[src/rtl/rvc_packer.sv]
// RV32I -> RVC halfword packer: compresses where possible and packs parcels into 32-bit words.
// Optional control-flow compression is enabled by defining RVC_BRANCH_COMPRESS_EN.
module rvc_packer (
    input  logic        clk,
    input  logic        reset_n,
    input  logic        in_valid,
    output logic        in_ready,
    input  logic [31:0] in_inst,
    input  logic        flush,
    output logic        out_valid,
    input  logic        out_ready,
    output logic [31:0] out_word,
    output logic [15:0] comp_count
);

    typedef enum logic {S_EMPTY = 1'b0, S_HALF = 1'b1} state_t;

    state_t      r_state;
    state_t      w_state_nxt;
    logic [15:0] r_residue;
    logic        r_out_valid;
    logic [31:0] r_out_word;
    logic [15:0] r_comp_count;

    logic [6:0]  w_op;
    logic [2:0]  w_f3;
    logic [6:0]  w_f7;
    logic [4:0]  w_rd;
    logic [4:0]  w_rs1;
    logic [4:0]  w_rs2;
    logic [11:0] w_immi;
    logic [11:0] w_imms;
    logic        w_rdp;
    logic        w_rs1p;
    logic        w_rs2p;
    logic        w_si_ok;
    logic        w_lw_ok;
    logic        w_sw_ok;
    logic        w_lui_ok;
    logic        w_alu_ok;
    logic [1:0]  w_sel;
    logic        w_is_c;
    logic [15:0] w_parcel;

    logic        w_in_fire;
    logic        w_flush_fire;
    logic        w_emit;
    logic [31:0] w_emit_word;
    logic        w_res_ld;
    logic [15:0] w_res_d;

    assign w_op   = in_inst[6:0];
    assign w_rd   = in_inst[11:7];
    assign w_f3   = in_inst[14:12];
    assign w_rs1  = in_inst[19:15];
    assign w_rs2  = in_inst[24:20];
    assign w_f7   = in_inst[31:25];
    assign w_immi = in_inst[31:20];
    assign w_imms = {in_inst[31:25], in_inst[11:7]};

    assign w_rdp   = (w_rd[4:3] == 2'b01);
    assign w_rs1p  = (w_rs1[4:3] == 2'b01);
    assign w_rs2p  = (w_rs2[4:3] == 2'b01);
    assign w_si_ok = (w_immi[11:5] == '0) || (w_immi[11:5] == '1);
    assign w_lw_ok = (w_immi[11:7] == '0) && (w_immi[1:0] == 2'b00);
    assign w_sw_ok = (w_imms[11:7] == '0) && (w_imms[1:0] == 2'b00);

    // lui immediate must be a sign-extended, nonzero 6-bit value
    assign w_lui_ok = (w_rd != 5'd0) && (w_rd != 5'd2)
                   && ((in_inst[31:17] == '0) || (in_inst[31:17] == '1))
                   && (in_inst[17:12] != '0);

    assign w_alu_ok = ((w_f7 == 7'b0100000) && (w_f3 == 3'b000))
                   || ((w_f7 == 7'b0000000) && (w_f3 == 3'b100))
                   || ((w_f7 == 7'b0000000) && (w_f3[2:1] == 2'b11));

    assign w_sel = (w_f3 == 3'b000) ? 2'b00 :
                   (w_f3 == 3'b100) ? 2'b01 :
                   w_f3[0]          ? 2'b11 : 2'b10;

`ifdef RVC_BRANCH_COMPRESS_EN
    logic [20:1] w_jimm;
    logic [12:1] w_bimm;
    assign w_jimm = {in_inst[31], in_inst[19:12], in_inst[20], in_inst[30:21]};
    assign w_bimm = {in_inst[31], in_inst[7], in_inst[30:25], in_inst[11:8]};
`endif

    always_comb begin
        w_is_c   = 1'b0;
        w_parcel = '0;
        if (w_op == 7'b0010011 && w_f3 == 3'b000) begin
            if (in_inst[31:7] == '0) begin
                w_is_c   = 1'b1;
                w_parcel = 16'h0001;
            end else if (w_rd == w_rs1 && w_rd != '0 && w_si_ok && w_immi != '0) begin
                w_is_c   = 1'b1;
                w_parcel = {3'b000, w_immi[5], w_rd, w_immi[4:0], 2'b01};
            end else if (w_rd != '0 && w_rs1 == '0 && w_si_ok) begin
                w_is_c   = 1'b1;
                w_parcel = {3'b010, w_immi[5], w_rd, w_immi[4:0], 2'b01};
            end
        end else if (w_op == 7'b0110111 && w_lui_ok) begin
            w_is_c   = 1'b1;
            w_parcel = {3'b011, in_inst[17], w_rd, in_inst[16:12], 2'b01};
        end else if (w_op == 7'b0000011 && w_f3 == 3'b010
                     && w_rdp && w_rs1p && w_lw_ok) begin
            w_is_c   = 1'b1;
            w_parcel = {3'b010, w_immi[5:3], w_rs1[2:0], w_immi[2], w_immi[6],
                        w_rd[2:0], 2'b00};
        end else if (w_op == 7'b0100011 && w_f3 == 3'b010
                     && w_rs2p && w_rs1p && w_sw_ok) begin
            w_is_c   = 1'b1;
            w_parcel = {3'b110, w_imms[5:3], w_rs1[2:0], w_imms[2], w_imms[6],
                        w_rs2[2:0], 2'b00};
        end else if (w_op == 7'b0010011 && w_f3 == 3'b101
                     && {w_f7[6], w_f7[4:0]} == '0 && w_rd == w_rs1
                     && w_rdp && w_rs2 != '0) begin
            w_is_c   = 1'b1;
            w_parcel = {3'b100, 2'b00, w_f7[5], w_rd[2:0], w_rs2, 2'b01};
        end else if (w_op == 7'b0010011 && w_f3 == 3'b111
                     && w_rd == w_rs1 && w_rdp && w_si_ok) begin
            w_is_c   = 1'b1;
            w_parcel = {3'b100, w_immi[5], 2'b10, w_rd[2:0], w_immi[4:0], 2'b01};
        end else if (w_op == 7'b0110011 && w_alu_ok
                     && w_rd == w_rs1 && w_rdp && w_rs2p) begin
            w_is_c   = 1'b1;
            w_parcel = {6'b100011, w_rd[2:0], w_sel, w_rs2[2:0], 2'b01};
        end else if (w_op == 7'b0110011 && w_f3 == 3'b000 && w_f7 == '0
                     && w_rd != '0 && w_rs2 != '0) begin
            if (w_rd == w_rs1) begin
                w_is_c   = 1'b1;
                w_parcel = {4'b1001, w_rd, w_rs2, 2'b10};
            end else if (w_rs1 == '0) begin
                w_is_c   = 1'b1;
                w_parcel = {4'b1000, w_rd, w_rs2, 2'b10};
            end
`ifdef RVC_BRANCH_COMPRESS_EN
        end else if (w_op == 7'b1101111 && w_rd[4:1] == '0
                     && ((w_jimm[20:11] == '0) || (w_jimm[20:11] == '1))) begin
            w_is_c   = 1'b1;
            w_parcel = {~w_rd[0], 2'b01, w_jimm[11], w_jimm[4], w_jimm[9:8],
                        w_jimm[10], w_jimm[6], w_jimm[7], w_jimm[3:1],
                        w_jimm[5], 2'b01};
        end else if (w_op == 7'b1100111 && w_f3 == 3'b000 && w_rd[4:1] == '0
                     && w_rs1 != '0 && w_immi == '0) begin
            w_is_c   = 1'b1;
            w_parcel = {3'b100, w_rd[0], w_rs1, 5'b00000, 2'b10};
        end else if (w_op == 7'b1100011 && w_f3[2:1] == 2'b00 && w_rs1p
                     && w_rs2 == '0
                     && ((w_bimm[12:8] == '0) || (w_bimm[12:8] == '1))) begin
            w_is_c   = 1'b1;
            w_parcel = {2'b11, w_f3[0], w_bimm[8], w_bimm[4:3], w_rs1[2:0],
                        w_bimm[7:6], w_bimm[2:1], w_bimm[5], 2'b01};
`endif
        end
    end

    assign in_ready     = !r_out_valid || out_ready;
    assign w_in_fire    = in_valid && in_ready;
    assign w_flush_fire = flush && !in_valid && in_ready && (r_state == S_HALF);

    always_ff @(posedge clk or negedge reset_n) begin
        if (!reset_n) r_state <= S_EMPTY;
        else          r_state <= w_state_nxt;
    end

    always_comb begin
        w_state_nxt = r_state;
        if (w_in_fire) begin
            if (w_is_c) w_state_nxt = (r_state == S_EMPTY) ? S_HALF : S_EMPTY;
        end else if (w_flush_fire) begin
            w_state_nxt = S_EMPTY;
        end
    end

    always_comb begin
        w_emit      = 1'b0;
        w_emit_word = '0;
        w_res_ld    = 1'b0;
        w_res_d     = r_residue;
        if (w_in_fire) begin
            if (r_state == S_EMPTY) begin
                if (w_is_c) begin
                    w_res_ld = 1'b1;
                    w_res_d  = w_parcel;
                end else begin
                    w_emit      = 1'b1;
                    w_emit_word = in_inst;
                end
            end else if (w_is_c) begin
                w_emit      = 1'b1;
                w_emit_word = {w_parcel, r_residue};
            end else begin
                w_emit      = 1'b1;
                w_emit_word = {in_inst[15:0], r_residue};
                w_res_ld    = 1'b1;
                w_res_d     = in_inst[31:16];
            end
        end else if (w_flush_fire) begin
            w_emit      = 1'b1;
            w_emit_word = {16'h0001, r_residue};
        end
    end

    always_ff @(posedge clk or negedge reset_n) begin
        if (!reset_n) begin
            r_residue    <= '0;
            r_out_valid  <= 1'b0;
            r_out_word   <= '0;
            r_comp_count <= '0;
        end else begin
            if (w_res_ld) r_residue <= w_res_d;
            if (w_emit) begin
                r_out_valid <= 1'b1;
                r_out_word  <= w_emit_word;
            end else if (out_ready) begin
                r_out_valid <= 1'b0;
            end
            if (w_in_fire && w_is_c && r_comp_count != 16'hFFFF)
                r_comp_count <= r_comp_count + 16'd1;
        end
    end

    assign out_valid  = r_out_valid;
    assign out_word   = r_out_word;
    assign comp_count = r_comp_count;

endmodule

[config.mk]
export PLATFORM = asap7
export DESIGN_NAME = rvc_packer
export DESIGN_NICKNAME = d
export VERILOG_FILES = /design/src/rtl/rvc_packer.sv
export SDC_FILE = /design/constraint.sdc
export NUM_CORES = 1
export LEC_CHECK = 0
export ABC_AREA = 1
export BUFFER_PORTS_ARGS = -buffer_cell BUFx3_ASAP7_75t_R
export CORE_AREA = 1 1 19.8 10.7
export CORNER = TC
export CTS_CLUSTER_DIAMETER = 50
export DETAILED_ROUTE_END_ITERATION = 7
export DIE_AREA = 0 0 20.8 11.7
export PLACE_DENSITY = 0.81
export SETUP_SLACK_MARGIN = 20.0
export SYNTH_ARGS = -nofsm -noshare
export SYNTH_HDL_FRONTEND = slang
export SYNTH_SLANG_ARGS = --single-unit
[constraint.sdc]
# times in ps, capacitances in fF
create_clock -name clk -period 1119 [get_ports clk]
set_input_delay 167.85 -clock clk [delete_from_list [all_inputs] [get_ports clk]]
set_output_delay 167.85 -clock clk [all_outputs]
set_load 1 [all_outputs]
==> results.toml, run 1 <==
[hold_path]
hp-class = "reg2reg"

[layout]
area_growth_pct = 9.97
fin_util_pct = 64.5
drive_above_1_share_pct = 19.6
layout.nets = 1028
diodes = 0
final_area_sq_um = 114
fillers = 1020

[status]
status = "completed"

[logic_synthesis]
yosys-top-cells-area = "DFFASRHQNx1, NAND2x1, OAI21x1"
synth-compound-area-share_pct = 22.9
synthSimpleGateAreaFrac_pct = 39.6
synth_top_flop_cell = "DFFASRHQNx1"
synth-xor-area-share_pct = 3.24
ys_seq_elements = 66
synth_comb_area_leader = "simple AND/OR/NAND/NOR gates"
yosys.cell_count.top_type = "NAND2x1"
synthAdderAreaFrac_pct = 0
synth_top_cells_by_count = "NAND2x1, INVx1, OAI21x1, NOR2x1, DFFASRHQNx1"
avgSynthCellArea_sq_um = 0.119
async_flop_share_pct = 100
netlist.top_cell.by_area = "DFFASRHQNx1"
synth_top_cell_area_share_pct = 24.1
ys_warn_count = 1
ys_types = 36
seq_area_frac_synth_pct = 24.1
synth_area_sq_um = 104
synthCells = 872

[clock_network]
htree_levels = 3
cts_tree = "built"
insertion_delay_ps = 66
clk_pin_slew_ps = 26
ctsHoldBuffers = 0
cts_made_buffers = 9
clk_path_buf_depth = 2
cts_root_buffer = "BUFx4"
post_cts_resized = 0
postCtsSetupBuffers = 0
cts.sinks = 66

[setup_path]
crit_family = "simple AND/OR/NAND/NOR gates"
end_kind = "register"
crit_type = "in2reg"
crit_required_ps = 1162
slowest_stage = "NAND2x2"
crit_chain = "BUFx3 -> NOR2x1 -> NAND2x1 -> NOR2x2 -> NAND2x2 -> NOR2x1 -> OAI21x1 -> NAND2x1 -> NOR3x2 -> AOI21x1 -> NAND2x2 -> NAND2x1 -> OAI21x1"
cpMostUsedCell = "NAND2x1"
cp_max_fo = 29
worstPathArrival_ps = 671
worst-path-buf-inv = 1
start_kind = "input pin"
cp_slowest_stage_delay_ps = 93

[pwr]
cellPowerDensity_nw_per_um2 = 2400
power_leakage_nw = 90.0
p_total_uw = 274
ir_drop_uv = 1040

[timing]
setup_violations = 0
worst_pin_slew_ps = 228
finalHoldViolCount = 0
drv_slew = 0
fmax_ghz = 1.59
period_share_pct = 56.2
fin_skew_ps = 5.19
setup_tns_ps = 0
timing.final.crit_period_ps = 629
rsz0062_at_grt = "false"
relSlewSlack_pct = 28.7
finalHoldWorstSlack_ps = 64.4

[drt]
wl_mm = 2.57
wl_per_cell_um = 2.41
ant_nets = 0
viasPerCell = 7.68
first_iter_violations = 156
first_pass_iters = 4
post-route-drc-count = 0
num_vias = 8190

[job]
maxCapViolations = 0

[placed_design]
dpl.hpwl_mm = 2.10
postPlaceCellArea_sq_um = 112
gp_congestion = 0.702
io_buffer_count = 86

[global_routing]
grt_overflow = 0
grt_max_degree = 67
grt_pass1_vias = 6933
grt_pass1_wl_mm = 3.86
grtUsageTotal_pct = 12.9

[floorplan]
die_area_sq_um = 243
coreArea_sq_um = 177
fp-row-count = 35
ios = 87
start_util_pct = 58.6
die_h_um = 11.7
die_w_um = 20.8
-- where the power goes --
group	internal [mW]	switching [mW]
combinational	0.0474	0.0778
clock	0.0242	0.0308
sequential	0.0854	0.00788
-- layout by cell type (no fill, tap or decap), types with 33 or more instances in the layout --
master and count:
INVx1 128, AO21x1 33, AOI21x1 51, NOR2x1 83
TIEHIx1 66, DFFASRHQNx1 66, OAI21x1 89, NAND3x1 57
NAND2x1 157, BUFx3 90
-- metal layers --
metal | up-vias | track usage [%] | routed length, um
M4 | 98 | 8.41 | 578
M1 | 2958 | - | -
M2 | 4314 | 34.3 | 961
M6 | 0 | 0.837 | 31
M7 | - | 0 | 0
M3 | 790 | 18.7 | 947
M5 | 30 | 2.16 | 55
-- logic make-up after synthesis --
group                  count (synthesis)
AO/OA/AOI/OAI                        211
other                                  1
flip-flops                            66
buffers and inverters                182
AND/OR/NAND/NOR                      391
XOR/XNOR                              21
-- tightest hold or removal path, stage by stage, from the launching register on --
cell         delay, ps
DFFASRHQNx1         55
INVx1               12
OAI21x1              8
NAND2x1              7
-- final timing paths --
check / slack (ps) / endpoint / start / cells after the start
max in group asynchronous: 930 / r_residue[3]$_DFFE_PN0P_ / reset_n / 1
min reg2reg: 64 / out_word[6]$_DFFE_PN0P_ / out_word[6]$_DFFE_PN0P_ / 3
min: 64 / out_word[6]$_DFFE_PN0P_ / out_word[6]$_DFFE_PN0P_ / 3
max: 490 / r_residue[7]$_DFFE_PN0P_ / in_inst[28] / 13
min in group asynchronous: 126 / comp_count[11]$_DFFE_PN0P_ / reset_n / 1
max reg2reg: 577 / r_residue[7]$_DFFE_PN0P_ / out_valid$_DFFE_PN0P_ / 8
-- sequential cells by signal, indices dropped and copies added, names as in the netlist --
register / cells
r_residue: 16
r_state: 1
out_valid: 1
out_word: 32
comp_count: 16
-- per-stage QoR --
stage          setup WS (ps)  instances
2_1_floorplan            601        937
3_3_place_gp             456       1050
3_5_place_dp             444       1050
4_1_cts                  514       1066
5_1_grt                  486       1066
6_report                 490       1066
-- final cells by class --
class	count	area, sq um	area share [%]
clock buffers	11	1.30	1.14
clock inverters	5	0.758	0.664
inverters	135	6.07	5.31
multi-input cells	623	68.2	59.8
flip-flops and latches	66	25.0	21.9
well taps	70	2.04	1.79
tie cells	66	2.89	2.53
repair buffers	90	7.87	6.89
(Power assumes the default switching activity.)
==> inputs of run 2 (changes only) <==
==> config.mk (replaced) <==
export PLATFORM = asap7
export DESIGN_NAME = rvc_packer
export DESIGN_NICKNAME = d
export VERILOG_FILES = /design/src/rtl/rvc_packer.sv
export SDC_FILE = /design/constraint.sdc
export NUM_CORES = 1
export LEC_CHECK = 0
export ABC_AREA = 0
export BUFFER_PORTS_ARGS = -buffer_cell BUFx3_ASAP7_75t_R
export CORE_AREA = 1 1 17.9 9.7
export CORNER = TC
export CTS_CLUSTER_DIAMETER = 50
export DETAILED_ROUTE_END_ITERATION = 7
export DIE_AREA = 0 0 18.9 10.7
export PLACE_DENSITY = 0.79
export SETUP_SLACK_MARGIN = 20.0
export SYNTH_ARGS = -nofsm -noshare
export SYNTH_HDL_FRONTEND = slang
export SYNTH_SLANG_ARGS = --single-unit
==> constraint.sdc (replaced) <==
# times in ps, capacitances in fF
create_clock -name clk -period 555 [get_ports clk]
set_input_delay 83.25 -clock clk [delete_from_list [all_inputs] [get_ports clk]]
set_output_delay 83.25 -clock clk [all_outputs]
set_load 1 [all_outputs]
==> run 2 against run 1 <==
Die area decreased by 17%. Core utilization shrank 3.9 points. Global-route usage fell by 0.81 points.
==> results.toml, run 2 <==
[drt]
wl_m2_um = 666
ant_nets = 0
first_iter_violations = 253
num_vias = 6610
wl_mm = 2.01
wl_per_cell_um = 2.58
viasPerCell = 8.50
routed-wl-m4_um = 377
first_pass_iters = 4
dr_wl_m3_um = 861
post-route-drc-count = 0

[floorplan]
coreArea_sq_um = 141
ios = 87
start_util_pct = 53.0
die_h_um = 10.7
die_area_sq_um = 202
die_w_um = 18.9
fp-row-count = 31

[clock_network]
cts_tree = "built"
post_cts_resized = 0
cts_made_buffers = 9
clk_path_buf_depth = 2
cts_root_buffer = "BUFx4"
insertion_delay_ps = 64
cts.sinks = 66
postCtsSetupBuffers = 0
ctsHoldBuffers = 0
htree_levels = 3
clk_pin_slew_ps = 23

[timing]
period_share_pct = 86.9
setup_violations = 0
fin_skew_ps = 4.59
relSlewSlack_pct = 28.7
rsz0062_at_grt = "false"
setup_tns_ps = 0
finalHoldViolCount = 0
drv_slew = 0
worst_pin_slew_ps = 228
fmax_ghz = 2.07
timing.final.crit_period_ps = 482

[setup_path]
cp_max_fo = 14
worstPathArrival_ps = 527
end_kind = "register"
cp_slowest_stage_delay_ps = 81
crit_cells = 9
start_kind = "input pin"
crit_chain = "BUFx3 -> OR5x1 -> OR3x1 -> AO21x2 -> AOI22x1 -> AND5x1 -> XNOR2x2 -> NAND2x1 -> OA31x2"
r2r_slack_ps = 112
crit_type = "in2reg"
r2r_start = "comp_count[1]$_DFFE_PN0P_"
worstReg2RegEnd = "comp_count[12]$_DFFE_PN0P_"
r2r_cells = 8
crit_required_ps = 600
crit_family = "simple AND/OR/NAND/NOR gates"
worst-path-buf-inv = 1
slowest_stage = "AND5x1"

[global_routing]
grt_overflow = 0
grt_max_degree = 67
grt_pass1_vias = 5698
grt_pass1_wl_mm = 3.03
use_m2_pct = 28.9
grtUsagem3_pct = 21.6
top_usage_layer = "M2"
m4_usage_pct = 4.55
grtUsageTotal_pct = 12.1

[logic_synthesis]
seq_area_frac_synth_pct = 33.5
synth_top_cells_by_count = "INVx1, DFFASRHQNx1, AO21x1, AND3x1, AND2x2"
yosys-top-cells-area = "DFFASRHQNx1, AO21x1, AO221x1"
synthSimpleGateAreaFrac_pct = 27.1
synth_area_sq_um = 74.7
avgSynthCellArea_sq_um = 0.128
synthCells = 585
netlist.top_cell.by_area = "DFFASRHQNx1"
synth-compound-area-share_pct = 25.4
synth_top_flop_cell = "DFFASRHQNx1"
yosys.cell_count.top_type = "INVx1"
async_flop_share_pct = 100
ys_warn_count = 1
synthAdderAreaFrac_pct = 0
ys_seq_elements = 66
synth_comb_area_leader = "simple AND/OR/NAND/NOR gates"
ys_types = 44
synth_top_cell_area_share_pct = 33.5
synth-xor-area-share_pct = 3.53

[layout]
multiInputGateArea_sq_um = 41.9
layout.nets = 749
final_common_cell = "BUFx3"
drive_above_1_share_pct = 29.6
area_growth_pct = 14.3
diodes = 0
layout.cells.non_filler = 778
ff_latch_area_sq_um = 25.0
mostFrequentLayoutCells = "BUFx3, INVx1, DFFASRHQNx1, TIEHIx1, AO21x1"
fillers = 795
largest_register_ffs = 32
fin_util_pct = 60.6

[placed_design]
dpl.hpwl_mm = 1.54
io_buffer_count = 86
post-place-cells = 763
gp_congestion = 0.652

[pwr]
ir_drop_uv = 1210
power_leakage_nw = 69.7
cellPowerDensity_nw_per_um2 = 3520

[status]
status = "completed"

[job]
maxCapViolations = 0

[hold_path]
hp-class = "in2async"
run 2: changes by cell type after synthesis, sizes merged, moves of 14 or more:
cell,before,now
XOR2,20,0
OR3,6,23
INV,135,86
XNOR2,1,16
AO32,0,14
OAI21,89,9
AO221,0,30
AND4,4,19
NAND2,161,21
NAND3,58,4
AOI21,51,8
NOR2,91,26
AO21,33,55
run 2: logic make-up (layout without fill, tap and decap cells):
kind of cell	count (synthesis)	count (layout)
xor+xnor	16	16
buf+inv	130	196
compound gates	165	165
simple gates	207	207
other cells	1	66
flops	66	66
run 2: area by class of cell:
cell class	instances	area share [%]
Sequential cell	66	29.3
Multi-Input combinational cell	388	49.0
Tie cell	66	3.38
Inverter	86	4.40
Tap cell	62	2.12
Timing Repair Buffer	95	9.73
Clock inverter	3	0.290
Clock buffer	12	1.76
run 2: per-stage QoR:
stage | setup WS, ps | hold slack (ps) | power (mW) | instance area [sq um]
6_report | 72.9 | 38.4 | 0.301 | 85.4
3_5_place_dp | 16.8 | 61.3 | 0.199 | 83.6
3_3_place_gp | 25.8 | 60.9 | 0.198 | 83.6
5_1_grt | 66.2 | 41.7 | 0.310 | 85.4
2_1_floorplan | 83.8 | 58.3 | 0.169 | 77.5
4_1_cts | 83.0 | 44.9 | 0.300 | 85.4
run 2: worst max path at each step:
stage,startpoint,to
2_1_floorplan,in_inst[11],r_residue[12]$_DFFE_PN0P_
3_3_place_gp,in_inst[24],r_residue[12]$_DFFE_PN0P_
3_5_place_dp,in_inst[24],r_residue[12]$_DFFE_PN0P_
4_1_cts,in_inst[24],r_residue[12]$_DFFE_PN0P_
5_1_grt,in_inst[24],r_residue[12]$_DFFE_PN0P_
6_report,in_inst[24],r_residue[12]$_DFFE_PN0P_
run 2: per-layer routing:
layer / vias to the layer above / part of all wire, %
M7: - / 0
M5: 2 / 5.0
M1: 2286 / -
M3: 766 / 43
M2: 3435 / 33
M6: 0 / 0
M4: 121 / 19
run 2: power by group:
part           leakage, nW  internal (mW)  total, mW  switching (mW)
Clock                 2.21         0.0525      0.104          0.0516
Sequential            11.1          0.114      0.118         0.00336
Combinational         56.4         0.0360     0.0790          0.0429
Total                 69.7          0.203      0.301          0.0978
==> inputs of run 3 (changes only) <==
--- a/config.mk
+++ b/config.mk
@@ -7,11 +7,12 @@
 export LEC_CHECK = 0
 export ABC_AREA = 0
 export BUFFER_PORTS_ARGS = -buffer_cell BUFx3_ASAP7_75t_R
-export CORE_AREA = 1 1 17.9 9.7
+export CORE_AREA = 1.5 1.5 18.4 10.2
 export CORNER = TC
 export CTS_CLUSTER_DIAMETER = 50
 export DETAILED_ROUTE_END_ITERATION = 7
-export DIE_AREA = 0 0 18.9 10.7
+export DIE_AREA = 0 0 19.9 11.7
+export HOLD_SLACK_MARGIN = 15.0
 export PLACE_DENSITY = 0.79
 export SETUP_SLACK_MARGIN = 20.0
 export SYNTH_ARGS = -nofsm -noshare
==> run 3 against run 2 <==
Combinational power about the same. Sequential cell count unchanged. Via count down 0.18%. Sequential power about the same. Hold slack better by 3.1 ps. Clock skew down 0.72 ps. Total power up 1.9%. Non-clock buffer count down 1. Die area up 15%. Setup slack better by 24 ps. Largest power group unchanged.
==> results.toml, run 3 (synthesized netlist as in run 2, its figures left out) <==
[clock_network]
cts_root_buffer = "BUFx4"
ctsHoldBuffers = 0
postCtsSetupBuffers = 0
htree_levels = 3
cts_tree = "built"
clk_pin_slew_ps = 24
cts_made_buffers = 9
clk_path_buf_depth = 2
post_cts_resized = 0
cts.sinks = 66
insertion_delay_ps = 64

[placed_design]
io_buffer_count = 86
dpl.hpwl_mm = 1.61
gp_congestion = 0.626

[layout]
fin_util_pct = 60.6
diodes = 0
drive_above_1_share_pct = 29.6
area_growth_pct = 14.4
final_common_cell = "BUFx3"
layout.nets = 748
largest_register_ffs = 32
mostFrequentLayoutCells = "BUFx3, INVx1, DFFASRHQNx1, TIEHIx1, AO21x1"

[status]
status = "completed"

[timing]
finalHoldWorstSlack_ps = 41.5
rsz0062_at_grt = "false"
drv_slew = 0
fin_skew_ps = 3.87
setup_tns_ps = 0
period_share_pct = 82.5
finalHoldViolCount = 0
relSlewSlack_pct = 31.4
timing.final.crit_period_ps = 458
worst_pin_slew_ps = 220
fmax_ghz = 2.18
setup_violations = 0

[floorplan]
fp-row-count = 31
start_util_pct = 53.0
die_h_um = 11.7
die_area_sq_um = 233
ios = 87
die_w_um = 19.9
coreArea_sq_um = 141

[drt]
routed-wl-m4_um = 410
num_vias = 6598
first_pass_iters = 4
post-route-drc-count = 0
wl_mm = 2.11
wl_m2_um = 682
first_iter_violations = 201
dr_wl_m3_um = 924
wl_per_cell_um = 2.71
ant_nets = 0
viasPerCell = 8.48

[pwr]
clkPwrFrac_pct = 35.8
p_sw_uw = 102
seqPwrFrac_pct = 38.4
ir_drop_uv = 1230
switching_share_pct = 33.3
cellPowerDensity_nw_per_um2 = 3590
power_leakage_nw = 69.8
intPower_uw = 204
p_comb_share_pct = 25.9

[setup_path]
crit_required_ps = 600
start_kind = "register"
crit_type = "reg2reg"
cp_max_fo = 11
end_kind = "register"
worstPathArrival_ps = 503

[job]
maxCapViolations = 0

[global_routing]
grtUsageTotal_pct = 10.7
grt_pass1_wl_mm = 3.13
grt_pass1_vias = 5696
grt_overflow = 0
grt_max_degree = 67

[hold_path]
hp-class = "in2async"
-- run 3: cell count changes in the layout (fill, tap and decap cells not counted), sizes merged --
cell,change
BUF,-1
INV,+1
-- run 3: per-stage QoR --
stage	cells	cell area (sq um)	worst slack, ps	power, mW
floorplan	650	77.5	83.8	0.169
global placement	762	83.6	45.2	0.199
detailed placement	762	83.6	37.0	0.200
CTS	778	85.4	96.4	0.307
global route	778	85.4	84.6	0.315
finish	778	85.4	97.2	0.306
-- run 3: path summary, 6_finish.rpt --
path                                           startpoint                   endpoint  slack, ps  cells past startpoint
worst max register to register  comp_count[1]$_DFFE_PN0P_  comp_count[8]$_DFFE_PN0P_         97                      9
worst min register to register  r_residue[13]$_DFFE_PN0P_  r_residue[13]$_DFFE_PN0P_         60                      1
worst min-delay path                              reset_n   out_word[25]$_DFFE_PN0P_         42                      1
min in group clk                              in_inst[31]   out_word[31]$_DFFE_PN0P_         44                      3
worst max-delay path            comp_count[1]$_DFFE_PN0P_  comp_count[8]$_DFFE_PN0P_         97                      9
max in group asynchronous                         reset_n   out_word[10]$_DFFE_PN0P_        455                      1
-- run 3: area by class of cell --
class	instances	area [sq um]
Multi-Input combinational cell	388	41.9
Clock inverter	4	0.379
Inverter	86	3.76
Fill cell	762	55.6
Tap cell	62	1.81
Sequential cell	66	25.0
Timing Repair Buffer	94	8.22
Tie cell	66	2.89
Clock buffer	12	1.50
-- run 3: worst max-delay path: stages (launching register included) --
cell and delay, ps:
DFFASRHQNx1 82, OR5x1 61, OR3x1 42, OR3x1 48, OR4x1 53, NOR2x1 15, OR3x1 50, BUFx3 36
OR3x1 25, XNOR2x1 24
-- run 3: routing by layer --
| layer | up-vias | track usage, % | share of wire [%] |
|---|---|---|---|
| M2 | 3426 | 26.2 | 32 |
| M4 | 113 | 3.79 | 19 |
| M3 | 773 | 19.9 | 44 |
| M1 | 2286 | - | - |
| M7 | - | 0.0501 | 0 |
| M5 | 0 | 2.82 | 4.3 |
| M6 | 0 | 0 | 0 |
-- run 3: power groups by stage --
| stage | clock (mW) | combinational, mW | sequential (mW) |
|---|---|---|---|
| after global placement | 0 | 0.0784 | 0.121 |
| after global routing | 0.114 | 0.0831 | 0.118 |
| after detailed placement | 0 | 0.0788 | 0.121 |
| after floorplan | 0 | 0.0486 | 0.120 |
| final | 0.110 | 0.0793 | 0.118 |
| after CTS | 0.110 | 0.0790 | 0.118 |
